==> src/rtl/mac_pkg.sv <==
// Shared types and helpers for the MAC accumulate/buffer engine.
package mac_pkg;

    typedef enum logic [0:0] {
        ACCUM = 1'b0,
        HOLD  = 1'b1
    } state_e;

    localparam int unsigned MaxDataW = 32;
    localparam int unsigned MaxAccW  = 64;

    // Picks acc[shift +: data_w]; with sat set, any higher bit clamps to all-ones.
    function automatic logic [MaxDataW-1:0] scale_result(
        input logic [MaxAccW-1:0] acc,
        input int unsigned        shift,
        input int unsigned        data_w,
        input bit                 sat
    );
        logic [MaxAccW-1:0] shifted;
        logic [MaxAccW-1:0] mask;
        shifted = acc >> shift;
        mask    = (MaxAccW'(1) << data_w) - MaxAccW'(1);
        if (sat && ((shifted & ~mask) != '0)) begin
            return MaxDataW'(mask);
        end
        return MaxDataW'(shifted & mask);
    endfunction

    function automatic bit params_ok(
        input int unsigned data_w,
        input int unsigned acc_w,
        input int unsigned taps,
        input int unsigned depth
    );
        return (data_w >= 1) && (data_w <= MaxDataW) && (acc_w >= 2 * data_w) &&
               (acc_w <= MaxAccW) && (taps >= 1) && (depth >= 1);
    endfunction

endpackage

==> src/rtl/mac_result_buffer.sv <==
// DEPTH x DATA_W result slots with indexed write, synchronous clear and packed read-out.
module mac_result_buffer
    import mac_pkg::*;
#(
    parameter int unsigned DATA_W = 8,
    parameter int unsigned DEPTH  = 4,
    parameter int unsigned IDX_W  = 2
) (
    input  logic                    clk,
    input  logic                    rst,
    input  logic                    we_i,
    input  logic                    clr_i,
    input  logic [IDX_W-1:0]        idx_i,
    input  logic [DATA_W-1:0]       data_i,
    output logic [DEPTH*DATA_W-1:0] packed_o
);

    logic [DATA_W-1:0] slot_q [DEPTH];
    logic [DATA_W-1:0] slot_d [DEPTH];

    always_comb begin
        for (int i = 0; i < int'(DEPTH); i++) begin
            slot_d[i] = slot_q[i];
            if (clr_i) begin
                slot_d[i] = '0;
            end else if (we_i && (idx_i == IDX_W'(i))) begin
                slot_d[i] = data_i;
            end
        end
    end

    for (genvar g = 0; g < int'(DEPTH); g++) begin : g_pack
        assign packed_o[g*DATA_W +: DATA_W] = slot_q[g];
    end

    always_ff @(posedge clk) begin
        if (!rst) begin
            for (int i = 0; i < int'(DEPTH); i++) begin
                slot_q[i] <= '0;
            end
        end else begin
            for (int i = 0; i < int'(DEPTH); i++) begin
                slot_q[i] <= slot_d[i];
            end
        end
    end

endmodule

==> src/rtl/mac_acc_buf.sv <==
// Multiply-accumulate engine: TAPS products per result, DEPTH results per packed output word.
module mac_acc_buf
    import mac_pkg::*;
#(
    parameter int unsigned DATA_W    = 8,
    parameter int unsigned ACC_W     = 20,
    parameter int unsigned TAPS      = 9,
    parameter int unsigned DEPTH     = 4,
    parameter int unsigned RES_SHIFT = 8,
    parameter int unsigned SATURATE  = 0
) (
    input  logic                         clk,
    input  logic                         rst,
    input  logic                         in_valid,
    output logic                         in_ready,
    input  logic [DATA_W-1:0]            img_pixel,
    input  logic [DATA_W-1:0]            filter_value,
    input  logic                         flush,
    output logic                         out_valid,
    input  logic                         out_ready,
    output logic [DEPTH*DATA_W-1:0]      out,
    output logic [$clog2(DEPTH+1)-1:0]   out_count
);

    localparam int unsigned TapW = (TAPS > 1) ? $clog2(TAPS) : 1;
    localparam int unsigned PtrW = (DEPTH > 1) ? $clog2(DEPTH) : 1;
    localparam int unsigned CntW = $clog2(DEPTH + 1);

    if (!params_ok(DATA_W, ACC_W, TAPS, DEPTH)) begin : g_param_check
        $error("mac_acc_buf: illegal parameter combination");
    end

    state_e            state_q, state_d;
    logic [ACC_W-1:0]  acc_q, acc_d;
    logic [TapW-1:0]   tap_q, tap_d;
    logic [PtrW-1:0]   ptr_q, ptr_d;
    logic [CntW-1:0]   cnt_q, cnt_d;

    logic [2*DATA_W-1:0] prod;
    logic [ACC_W-1:0]    acc_sum, acc_eff;
    logic [DATA_W-1:0]   scaled;
    logic beat, last_tap, flush_act, commit, last_slot, handoff;

    assign in_ready  = (state_q == ACCUM);
    assign out_valid = (state_q == HOLD);
    assign out_count = cnt_q;

    always_comb begin
        prod      = (2*DATA_W)'(img_pixel) * (2*DATA_W)'(filter_value);
        acc_sum   = acc_q + ACC_W'(prod);
        beat      = in_valid && in_ready;
        acc_eff   = beat ? acc_sum : acc_q;
        last_tap  = beat && (tap_q == TapW'(TAPS - 1));
        flush_act = flush && in_ready;
        // A flush commits only when the partial result holds at least one tap.
        commit    = last_tap || (flush_act && (beat || (tap_q != '0)));
        last_slot = (ptr_q == PtrW'(DEPTH - 1));
        handoff   = out_valid && out_ready;
        scaled    = DATA_W'(scale_result(MaxAccW'(acc_eff), RES_SHIFT, DATA_W, SATURATE != 0));
    end

    always_comb begin
        state_d = state_q;
        acc_d   = acc_q;
        tap_d   = tap_q;
        ptr_d   = ptr_q;
        cnt_d   = cnt_q;
        if (state_q == ACCUM) begin
            if (commit) begin
                acc_d = '0;
                tap_d = '0;
                cnt_d = cnt_q + CntW'(1);
                if (last_slot) begin
                    ptr_d   = '0;
                    state_d = HOLD;
                end else begin
                    ptr_d = ptr_q + PtrW'(1);
                end
            end else if (beat) begin
                acc_d = acc_sum;
                tap_d = tap_q + TapW'(1);
            end
            if (flush_act && (commit || (cnt_q != '0))) begin
                ptr_d   = '0;
                state_d = HOLD;
            end
        end else if (handoff) begin
            state_d = ACCUM;
            ptr_d   = '0;
            cnt_d   = '0;
        end
    end

    always_ff @(posedge clk) begin
        if (!rst) begin
            state_q <= ACCUM;
            acc_q   <= '0;
            tap_q   <= '0;
            ptr_q   <= '0;
            cnt_q   <= '0;
        end else begin
            state_q <= state_d;
            acc_q   <= acc_d;
            tap_q   <= tap_d;
            ptr_q   <= ptr_d;
            cnt_q   <= cnt_d;
        end
    end

    mac_result_buffer #(
        .DATA_W (DATA_W),
        .DEPTH  (DEPTH),
        .IDX_W  (PtrW)
    ) u_buf (
        .clk      (clk),
        .rst      (rst),
        .we_i     (commit && (state_q == ACCUM)),
        .clr_i    (handoff),
        .idx_i    (ptr_q),
        .data_i   (scaled),
        .packed_o (out)
    );

endmodule

==> config.mk <==
export PLATFORM = asap7
export DESIGN_NAME = mac_acc_buf
export DESIGN_NICKNAME = d
export VERILOG_FILES = /design/src/rtl/mac_pkg.sv /design/src/rtl/mac_result_buffer.sv /design/src/rtl/mac_acc_buf.sv
export SDC_FILE = /design/constraint.sdc
export NUM_CORES = 1
export LEC_CHECK = 0
export ABC_AREA = 1
export CAP_MARGIN = 20
export CORE_MARGIN = 1.5
export CORE_UTILIZATION = 57
export CORNER = BC
export DETAILED_ROUTE_END_ITERATION = 10
export DONT_BUFFER_PORTS = 1
export PLACE_DENSITY = 0.76
export REMOVE_ABC_BUFFERS = 1
export SLEW_MARGIN = 25
export SYNTH_ARGS = -nofsm -noshare
export SYNTH_HDL_FRONTEND = slang
export SYNTH_HIERARCHICAL = 1
export SYNTH_MINIMUM_KEEP_SIZE = 0
export SYNTH_SLANG_ARGS = --single-unit
==> constraint.sdc <==
# times in ps, capacitances in fF
create_clock -name clk -period 560 [get_ports clk]
set_clock_uncertainty 10 [all_clocks]
set_input_delay 112 -clock clk [delete_from_list [all_inputs] [get_ports clk]]
set_output_delay 112 -clock clk [all_outputs]
set_load 2 [all_outputs]
==> results of run 1 <==
layout by cell type, fill, tap and decap left out, types with 3 or more instances in the layout:
master and count:
AND2x2 70, AND3x1 14, AO21x1 24, AO32x1 4, AOI21x1 45, BUFx4 9
DFFHQNx1 58, FAx1 45, INVx1 130, INVx2 3, INVx3 4, MAJx2 3
NAND2x1 69, NAND2x2 5, NAND3x1 12, NOR2x1 42, NOR2x2 4, OA211x2 4
OA21x2 10, OAI21x1 41, OR2x2 7, XNOR2x2 3, XOR2x1 3, XOR2x2 35
report_power, final:
group	internal (mW)	switching, mW	total [mW]
sequential	0.196	0.0184	0.214
combinational	0.390	0.541	0.931
clock	0.0677	0.0654	0.133
total	0.653	0.625	1.28
logic make-up (layout without fill, tap and decap cells):
| group | count (synthesis) | in the layout | share of synthesized area (%) |
|---|---|---|---|
| compound gates | 134 | 134 | 18.65 |
| xor+xnor | 42 | 42 | 8.521 |
| fa+ha+maj | 48 | 48 | 12.01 |
| buf+inv | 164 | 151 | 11.61 |
| flops | 58 | 58 | 21.21 |
| simple gates | 232 | 232 | 27.99 |
final cells by class:
class,instances,area (um2)
clock buffers,11,1.385
clock inverters,5,0.4228
fillers,718,55.86
inverters,134,5.934
multi-input cells,456,53.57
flip-flops and latches,58,16.91
well taps,86,2.508
repair buffers,1,0.08748
worst paths after layout:
path                                         from                              end  slack [ps]  depth (start not counted)
hold reg to reg   u_buf/slot_q[3][2]$_SDFFE_PP0P_  u_buf/slot_q[3][2]$_SDFFE_PP0P_          39                          2
setup / recovery                     img_pixel[1]  u_buf/slot_q[0][7]$_SDFFE_PP0P_          64                         21
setup reg to reg            acc_q[6]$_SDFFE_PN0P_  u_buf/slot_q[0][7]$_SDFFE_PP0P_         108                         18
hold / removal    u_buf/slot_q[3][2]$_SDFFE_PP0P_  u_buf/slot_q[3][2]$_SDFFE_PP0P_          39                          2
per-layer routing:
metal	vias up	routed length, um	track usage (%)
M1	1931	-	-
M2	2757	485	16.17
M3	237	711	17.00
M4	50	100	2.475
M5	0	49	1.638
M6	0	0	0
M7	-	0	0
tightest hold or removal path: stages, from the launching register on:
cell and delay [ps]:
DFFHQNx1 38, AND2x2 16, NOR2x1 7
state kept, by name, indices dropped and copies added (netlist names):
signal,cells
out_valid,1
acc_q,16
u_buf/slot_q,32
tap_q,4
ptr_q,2
out_count,3
per-stage QoR:
step	hold WS, ps	setup WS [ps]
global route	40.26	50.46
floorplan	36.87	30.88
detailed placement	38.28	11.55
finish	38.92	63.97
global placement	37.88	17.94
CTS	39.00	64.14
==> flow_metrics.tcl, run 1 <==
set metrics [dict create \
    globalplace.congestion 0.5519 \
    cts_tree "done" \
    grt_use_total_pct 7.742 \
    dpl.hpwl_um 1137 \
    firstDrtPassIters 3 \
    cp_slowest_cell "FAx1" \
    initial_core_util_pct 58.34 \
    drive_gt1_share_pct 25.26 \
    path_clk_slew_ps 16 \
    report.power.total_mw 1.278 \
    coreArea_um2 136.7 \
    arrival_ps 519 \
    fin_crit_sh_pct 88.58 \
    async_flop_share_pct 0 \
    cts_sinks 58 \
    leakagePower_nw 54.73 \
    grt_pass1_vias 4883 \
    yosysTopAreaCellShare_pct 21.21 \
    grt_pass1_wl_um 2299 \
    cts.repair.resized 0 \
    area_growth_pct 1.353 \
    syn-cell-area_um2 79.74 \
    post-route-drc-count 0 \
    post-cts-setup-buffers 0 \
    synthDistinctLibCells 38 \
    clockRootBuffer "BUFx4" \
    maxCapViolCount 0 \
    path_common_cell "INVx1" \
    hold_buffers 0 \
    viasPerCell 6.625 \
    die_h_um 14.83 \
    yosys_warnings 33 \
    tns_ps 0 \
    die_area_um2 219.8 \
    grt-ovfl-total 0 \
    tightestPinTransition_ps 133.7 \
    cp.required_ps 583 \
    synth_most_common_cell "INVx1" \
    netlist_instances 678 \
    num_antenna_cells 0 \
    endpoint_kind "register" \
    worstHoldPathType "reg2reg" \
    cts_made_buffers 9 \
    ys_top_cells_by_area "DFFHQNx1 (21%), FAx1 (12%), AND2x2 (7.7%)" \
    ant_nets 0 \
    clk_latency_ps 47 \
    ir_drop_v 0.005454 \
    finalSetupViolCount 0 \
    finalNonFillerCells 751 \
    crit_type "in2reg" \
    powerDensity_nw_per_um2 15810 \
    grt_max_degree 25 \
    status "complete, no violations" \
    ys_ff_latch 58 \
    fin_area_um2 80.82 \
    via_count 4975 \
    cts.path.max_buffers 2 \
    cp_num_buf_inv 4 \
    place_inst 735 \
    finish.utilization_pct 59.13 \
    htreeDepth 3 \
    finalCriticalPeriod_ps 496.0 \
    crit_fanout 9 \
    max_slew_margin_pct 58.22 \
    worstPathCellList "AND2x2 -> XOR2x2 -> XOR2x2 -> FAx1 -> INVx1 -> FAx1 -> INVx1 -> FAx1 -> XOR2x2 -> INVx1 -> OA21x2 -> INVx1 -> AO21x1 -> AOI21x1 -> NOR2x1 -> NOR2x1 -> NAND2x1 -> AOI21x1 -> OR2x2 -> NAND3x1 -> AOI21x1" \
    cp-start-kind "input port" \
    io_buffer_count 0 \
    avgSynthCellArea_um2 0.1176 \
    finalNetCount 726 \
    grt_setup_unrepaired "false" \
    ios 58 \
    die_w_um 14.83 \
    crit_path_max_incr_delay_ps 54 \
    drv_slew 0 \
    wl_per_cell_um 1.792 \
    synthTopCellsByCount "INVx1 (130), AND2x2 (70), NAND2x1 (69), DFFHQNx1 (58)" \
    timing.fmax_mhz 2016 \
    row_count 43 \
    wl_um 1346 \
    ys_seq_area_share_pct 21.21 \
    placed_area_um2 79.01 \
    yosysTopAreaCell "DFFHQNx1" \
    synth-main-ff-cell "DFFHQNx1" \
    crit_family "adder cells" \
    first_iter_violations 101 \
    hold_viol 0 \
]
Power figures use the tool's default switching activity.
==> run 2, diff against run 1 <==
--- a/config.mk
+++ b/config.mk
@@ -14,9 +14,8 @@
 export DONT_BUFFER_PORTS = 1
 export PLACE_DENSITY = 0.76
 export REMOVE_ABC_BUFFERS = 1
+export SKIP_CTS_REPAIR_TIMING = 1
 export SLEW_MARGIN = 25
 export SYNTH_ARGS = -nofsm -noshare
 export SYNTH_HDL_FRONTEND = slang
-export SYNTH_HIERARCHICAL = 1
-export SYNTH_MINIMUM_KEEP_SIZE = 0
 export SYNTH_SLANG_ARGS = --single-unit
==> run 2 against run 1 <==
Compared with the run above: count of clock-buffer cells in the layout up 3; sequential power about the same; maximum frequency down 3.5%; critical path depth down 1; clock power up 44%; worst hold slack worse by 3.3 ps; largest cell class unchanged; largest power group unchanged; highest routed layer unchanged.
==> flow_metrics.tcl, run 2 <==
set metrics [dict create \
    status "complete, no violations" \
    timing.fmax_mhz 1946 \
    htreeDepth 3 \
    yosysTopAreaCellShare_pct 22.56 \
    finalNonFillerCells 728 \
    crit_fanout 9 \
    wl_um 1286 \
    drv_slew 0 \
    mostFrequentLayoutCells "INVx1 (137), AND2x2 (60), DFFHQNx1 (58)" \
    cp-start-kind "input port" \
    area_growth_pct 3.501 \
    cp_slowest_cell "FAx1" \
    grt-ovfl-total 0 \
    place_inst 712 \
    finalSetupViolCount 0 \
    netlist_instances 656 \
    hold_slack_ps 35.60 \
    clockRootBuffer "BUFx4" \
    max_slew_margin_pct 47.69 \
    leakagePower_nw 51.45 \
    path_common_cell "FAx1" \
    ys_ff_latch 58 \
    finalCriticalPeriod_ps 513.9 \
    worst_hold_path.num_cells 2 \
    min_from "u_buf.slot_q[0][2]$_SDFFE_PP0P_" \
    arrival_ps 537 \
    synthTopCellsByCount "INVx1 (137), AND2x2 (60), DFFHQNx1 (58), AOI21x1 (57), NAND2x1 (54)" \
    fin_crit_sh_pct 91.77 \
    die_h_um 14.47 \
    viasPerCell 6.670 \
    synth_most_common_cell "INVx1" \
    globalplace.congestion 0.5445 \
    r2r-end "u_buf.slot_q[2][5]$_SDFFE_PP0P_" \
    row_count 42 \
    ios 58 \
    die_w_um 14.47 \
    tightestPinTransition_ps 167.4 \
    avgSynthCellArea_um2 0.1143 \
    worstReg2RegStart "acc_q[4]$_SDFFE_PN0P_" \
    tns_ps 0 \
    endpoint_kind "register" \
    grt_pass1_vias 4918 \
    worstPathCellList "NAND2x1 -> FAx1 -> INVx1 -> FAx1 -> INVx2 -> AOI21x1 -> FAx1 -> XOR2x2 -> OAI21x1 -> FAx1 -> INVx1 -> NAND2x1 -> OA21x2 -> NOR2x1 -> AO21x1 -> AO21x1 -> XOR2x2 -> AO21x1 -> INVx1 -> AOI21x1" \
    initial_core_util_pct 57.75 \
    cp.required_ps 583 \
    via_count 4856 \
    cts_sinks 58 \
    regMostFlops "u_buf.slot_q" \
    cts.path.max_buffers 2 \
    cts_tree "done" \
    coreArea_um2 129.8 \
    r2r_cells 19 \
    ys_seq_area_share_pct 22.56 \
    fillers 671 \
    crit_path_max_incr_delay_ps 52 \
    powerDensity_nw_per_um2 16310 \
    drive_gt1_share_pct 23.14 \
    cp_num_buf_inv 4 \
    grt_setup_unrepaired "false" \
    finalNetCount 705 \
    ant_nets 0 \
    grt_use_total_pct 7.842 \
    reg_top3 "u_buf.slot_q: 32 flops, acc_q: 16 flops, tap_q: 4 flops" \
    crit_type "in2reg" \
    worstHoldPathType "reg2reg" \
    io_buffer_count 0 \
    final_common_cell "INVx1" \
    largest_register_ffs 32 \
    ys_top_cells_by_area "DFFHQNx1 (23%), FAx1 (12%), AOI21x1 (8.9%)" \
    firstDrtPassIters 4 \
    die_area_um2 209.3 \
    first_iter_violations 100 \
    hold_viol 0 \
    ir_drop_v 0.004017 \
    post-route-drc-count 0 \
    async_flop_share_pct 0 \
    dpl.hpwl_um 1076 \
    maxCapViolCount 0 \
    num_antenna_cells 0 \
    syn-cell-area_um2 74.97 \
    yosysTopAreaCell "DFFHQNx1" \
    path_clk_slew_ps 16 \
    crit_family "adder cells" \
    grt_max_degree 33 \
    r2r_slack_ps 76 \
    clk_latency_ps 46 \
    yosys_warnings 1 \
    synthDistinctLibCells 35 \
    cts_made_buffers 9 \
    whs_endpoint "u_buf.slot_q[0][2]$_SDFFE_PP0P_" \
    synth-main-ff-cell "DFFHQNx1" \
    grt_pass1_wl_um 2216 \
    report.power.total_mw 1.265 \
    wl_per_cell_um 1.766 \
]
## run 2: cell types whose count changed in the layout (fill, tap and decap cells not counted), moves of 10 or more
cell,before,now
AO21x1,24,52
OAI21x1,41,15
NAND2x1,69,54
AOI21x1,45,57
NAND3x1,12,1
AND2x2,70,60
## run 2: layout make-up
class,instances,area [um2],area share [%]
clock buffers,14,2.581,3.326
well taps,84,2.449,3.157
multi-input cells,421,48.65,62.70
flip-flops and latches,58,16.91,21.80
clock inverters,2,0.1750,0.2255
repair buffers,4,0.3499,0.4510
inverters,145,6.474,8.343
## run 2: routing by layer
metal	vias up	track usage (%)	routed length (um)
M5	0	1.715	46
M2	2727	16.09	457
M1	1878	-	-
M7	-	0	0
M4	53	2.423	92
M3	198	17.53	689
M6	0	0	0
## run 2: worst max-delay path by stage
stage / from / to / depth (start not counted)
2_1_floorplan: img_pixel[3] / u_buf.slot_q[1][5]$_SDFFE_PP0P_ / 20
3_3_place_gp: img_pixel[3] / u_buf.slot_q[1][5]$_SDFFE_PP0P_ / 20
3_5_place_dp: filter_value[1] / u_buf.slot_q[2][5]$_SDFFE_PP0P_ / 22
4_1_cts: filter_value[1] / u_buf.slot_q[2][5]$_SDFFE_PP0P_ / 20
5_1_grt: filter_value[1] / u_buf.slot_q[2][5]$_SDFFE_PP0P_ / 20
6_report: filter_value[1] / u_buf.slot_q[2][5]$_SDFFE_PP0P_ / 20
## run 2: logic make-up (layout without fill, tap and decap cells)
| group | Yosys count | count (layout) | synth area share (%) |
|---|---|---|---|
| AOI/OAI and AO/OA | 156 | 156 | 22.13 |
| DFF | 58 | 58 | 22.56 |
| and+or+nand+nor | 181 | 181 | 22.13 |
| adders and majority gates | 46 | 46 | 12.43 |
| buffers and inverters | 177 | 165 | 12.54 |
| xor gates and xnor gates | 38 | 38 | 8.207 |
## run 2: report_power, final
part / switching [mW] / internal [mW]
clock: 0.0641 / 0.128
sequential: 0.0182 / 0.196
combinational: 0.493 / 0.367
total: 0.575 / 0.690
## run 2: per-stage QoR
stage                     util, %  area (um2)  worst slack (ps)
after global placement      57.65       74.84             11.11
final                       59.77       77.59             46.09
after floorplan                 -       72.04            -82.77
after detailed placement    57.65       74.84             2.653
after global routing        59.77       77.59             27.64
after CTS                   59.77       77.59             46.04
## run 2: worst register-to-register path: stages, from the launching register on
cell,delay [ps]
DFFHQNx1,46
FAx1,41
INVx1,13
FAx1,48
INVx2,14
AOI21x1,14
FAx1,53
XOR2x2,36
OAI21x1,14
FAx1,19
INVx1,14
NAND2x1,12
OA21x2,19
NOR2x1,7
AO21x1,23
AO21x1,20
XOR2x2,23
AO21x1,16
INVx1,18
AOI21x1,12
==> run 3, diff against run 2 <==
--- a/config.mk
+++ b/config.mk
@@ -6,13 +6,13 @@
 export NUM_CORES = 1
 export LEC_CHECK = 0
 export ABC_AREA = 1
+export BUFFER_PORTS_ARGS = -buffer_cell BUFx2_ASAP7_75t_R
 export CAP_MARGIN = 20
 export CORE_MARGIN = 1.5
-export CORE_UTILIZATION = 57
+export CORE_UTILIZATION = 55
 export CORNER = BC
 export DETAILED_ROUTE_END_ITERATION = 10
-export DONT_BUFFER_PORTS = 1
-export PLACE_DENSITY = 0.76
+export PLACE_DENSITY = 0.78
 export REMOVE_ABC_BUFFERS = 1
 export SKIP_CTS_REPAIR_TIMING = 1
 export SLEW_MARGIN = 25
==> constraint.sdc (replaced) <==
# times in ps, capacitances in fF
create_clock -name clk -period 560 [get_ports clk]
set_clock_uncertainty 10 [all_clocks]
set_input_delay 84 -clock clk [delete_from_list [all_inputs] [get_ports clk]]
set_output_delay 84 -clock clk [all_outputs]
set_load 2 [all_outputs]
==> run 3 against run 2 <==
Compared with the run above: core utilization up 2.0 points; design area up 4.8%; clock power down 20%; non-clock buffer count up 59; via count up 3.8%; sequential share of layout area down 1.0 points; routed wire length up 1.7%; worst hold slack better by 0.11 ps; sequential power about the same; flip-flop and latch count unchanged; critical path type unchanged.
==> flow_metrics.tcl, run 3 (synthesis results as in run 2) <==
set metrics [dict create \
    final_common_cell "INVx1" \
    worstHoldPathType "reg2reg" \
    cts_sinks 58 \
    power_frac_seq_pct 17.2 \
    wl_per_cell_um 1.662 \
    cp_slowest_cell "FAx1" \
    wl_um 1308 \
    grt_max_degree 33 \
    grt_pass1_vias 5072 \
    drt-m2-wl_um 449 \
    tns_ps 0 \
    arrival_ps 544 \
    die_h_um 14.68 \
    max_slew_margin_pct 47.94 \
    finalSetupViolCount 0 \
    dr_wl_m3_um 713 \
    coreArea_um2 131.7 \
    die_area_um2 215.4 \
    area_growth_pct 8.480 \
    p_clk_share_pct 12.4 \
    crit_type "in2reg" \
    endpoint_kind "register" \
    die_w_um 14.68 \
    maxCapViolCount 0 \
    combinationalPowerShare_pct 70.4 \
    globalplace.congestion 0.5559 \
    r2r_slack_ps 64 \
    tightestPinTransition_ps 166.6 \
    powerDensity_nw_per_um2 15290 \
    largest_register_ffs 32 \
    leakagePower_nw 54.15 \
    mostFrequentLayoutCells "INVx1 (137), AND2x2 (60), DFFHQNx1 (58), BUFx2 (58), AOI21x1 (57)" \
    placed_area_um2 79.17 \
    cts_tree "done" \
    status "complete, no violations" \
    path_common_cell "FAx1" \
    hold_viol 0 \
    place_ws_ps -6.748 \
    clockRootBuffer "BUFx4" \
    firstDrtPassIters 3 \
    htreeDepth 3 \
    io_buffer_count 57 \
    fin_crit_sh_pct 93.04 \
    seqCellArea_um2 16.91 \
    ant_nets 0 \
    dr_wl_m4_um 98 \
    dpl.hpwl_um 1102 \
    timing.fmax_mhz 1919 \
    grt_pass1_wl_um 2219 \
    intPower_mw 0.6639 \
    crit_fanout 9 \
    multi_input_area_um2 48.65 \
    row_count 42 \
    path_clk_slew_ps 16 \
    ios 58 \
    viasPerCell 6.404 \
    first_iter_violations 88 \
    cts.path.max_buffers 2 \
    finalNetCount 764 \
    ir_drop_v 0.004853 \
    setup_ws_ps 38.99 \
    grt_use_total_pct 7.738 \
    drive_gt1_share_pct 29.59 \
    place_inst 771 \
    swShare_pct 46.60 \
    p_sw_mw 0.5794 \
    via_count 5040 \
    cts_made_buffers 9 \
    drv_slew 0 \
    fillers 715 \
    reg_top3 "u_buf.slot_q: 32 flops, acc_q: 16 flops, tap_q: 4 flops" \
    worstPathCellList "BUFx2 -> NAND2x1 -> FAx1 -> INVx1 -> FAx1 -> INVx2 -> AOI21x1 -> FAx1 -> XOR2x2 -> OAI21x1 -> FAx1 -> INVx1 -> NAND2x1 -> OA21x2 -> NOR2x1 -> AO21x1 -> AO21x1 -> XOR2x2 -> AO21x1 -> INVx1 -> AOI21x1" \
    grt_setup_unrepaired "false" \
    finalCriticalPeriod_ps 521.0 \
    finalNonFillerCells 787 \
    regMostFlops "u_buf.slot_q" \
    grt-ovfl-total 0 \
    cp.required_ps 583 \
    clk_latency_ps 46 \
    cp-start-kind "input port" \
    initial_core_util_pct 56.94 \
    post-route-drc-count 0 \
    crit_path_max_incr_delay_ps 53 \
    num_antenna_cells 0 \
    fin_area_um2 81.33 \
]
[run 3: layer usage]
| metal | GRT usage (%) | share of wire [%] | vias to the layer above |
|---|---|---|---|
| M5 | 1.826 | 3.5 | 0 |
| M1 | - | - | 1995 |
| M7 | 0 | 0 | - |
| M2 | 15.72 | 34 | 2774 |
| M6 | 0 | 0 | 0 |
| M3 | 17.68 | 55 | 220 |
| M4 | 1.853 | 7.5 | 51 |
[run 3: worst max-delay path: cells and delay by family]
family          cells  cell delay [ps]
fa+ha+maj           4              158
compound gates      7              119
buf+inv             5               86
xor+xnor            2               60
simple gates        3               31
[run 3: metrics by stage]
stage          utilization, %  hold slack (ps)  power (mW)
5_1_grt                 61.77            36.91       1.291
2_1_floorplan               -            34.30       1.001
3_3_place_gp            60.13            35.21       1.089
4_1_cts                 61.77            36.09       1.247
6_report                61.77            35.72       1.243
3_5_place_dp            60.13            35.55       1.096
[run 3: power by group through the flow]
stage	sequential (mW)	combinational (mW)	clock (mW)
2_1_floorplan	0.217	0.784	0
3_3_place_gp	0.219	0.869	0
3_5_place_dp	0.220	0.876	0
4_1_cts	0.214	0.878	0.155
5_1_grt	0.215	0.917	0.160
6_report	0.214	0.876	0.154
[run 3: final timing paths]
path                                    from                               to  depth (start not counted)
min reg2reg  u_buf.slot_q[2][2]$_SDFFE_PP0P_  u_buf.slot_q[2][2]$_SDFFE_PP0P_                          2
max reg2reg            acc_q[4]$_SDFFE_PN0P_  u_buf.slot_q[3][5]$_SDFFE_PP0P_                         19
max                          filter_value[0]  u_buf.slot_q[3][5]$_SDFFE_PP0P_                         21
min          u_buf.slot_q[2][2]$_SDFFE_PP0P_  u_buf.slot_q[2][2]$_SDFFE_PP0P_                          2
[run 3: cell type report]
cell class | count | area share [%]
Timing Repair Buffer | 63 | 5.755
Sequential cell | 58 | 20.80
Clock inverter | 2 | 0.1793
Clock buffer | 14 | 2.474
Multi-Input combinational cell | 421 | 59.82
Tap cell | 84 | 3.012
Inverter | 145 | 7.960
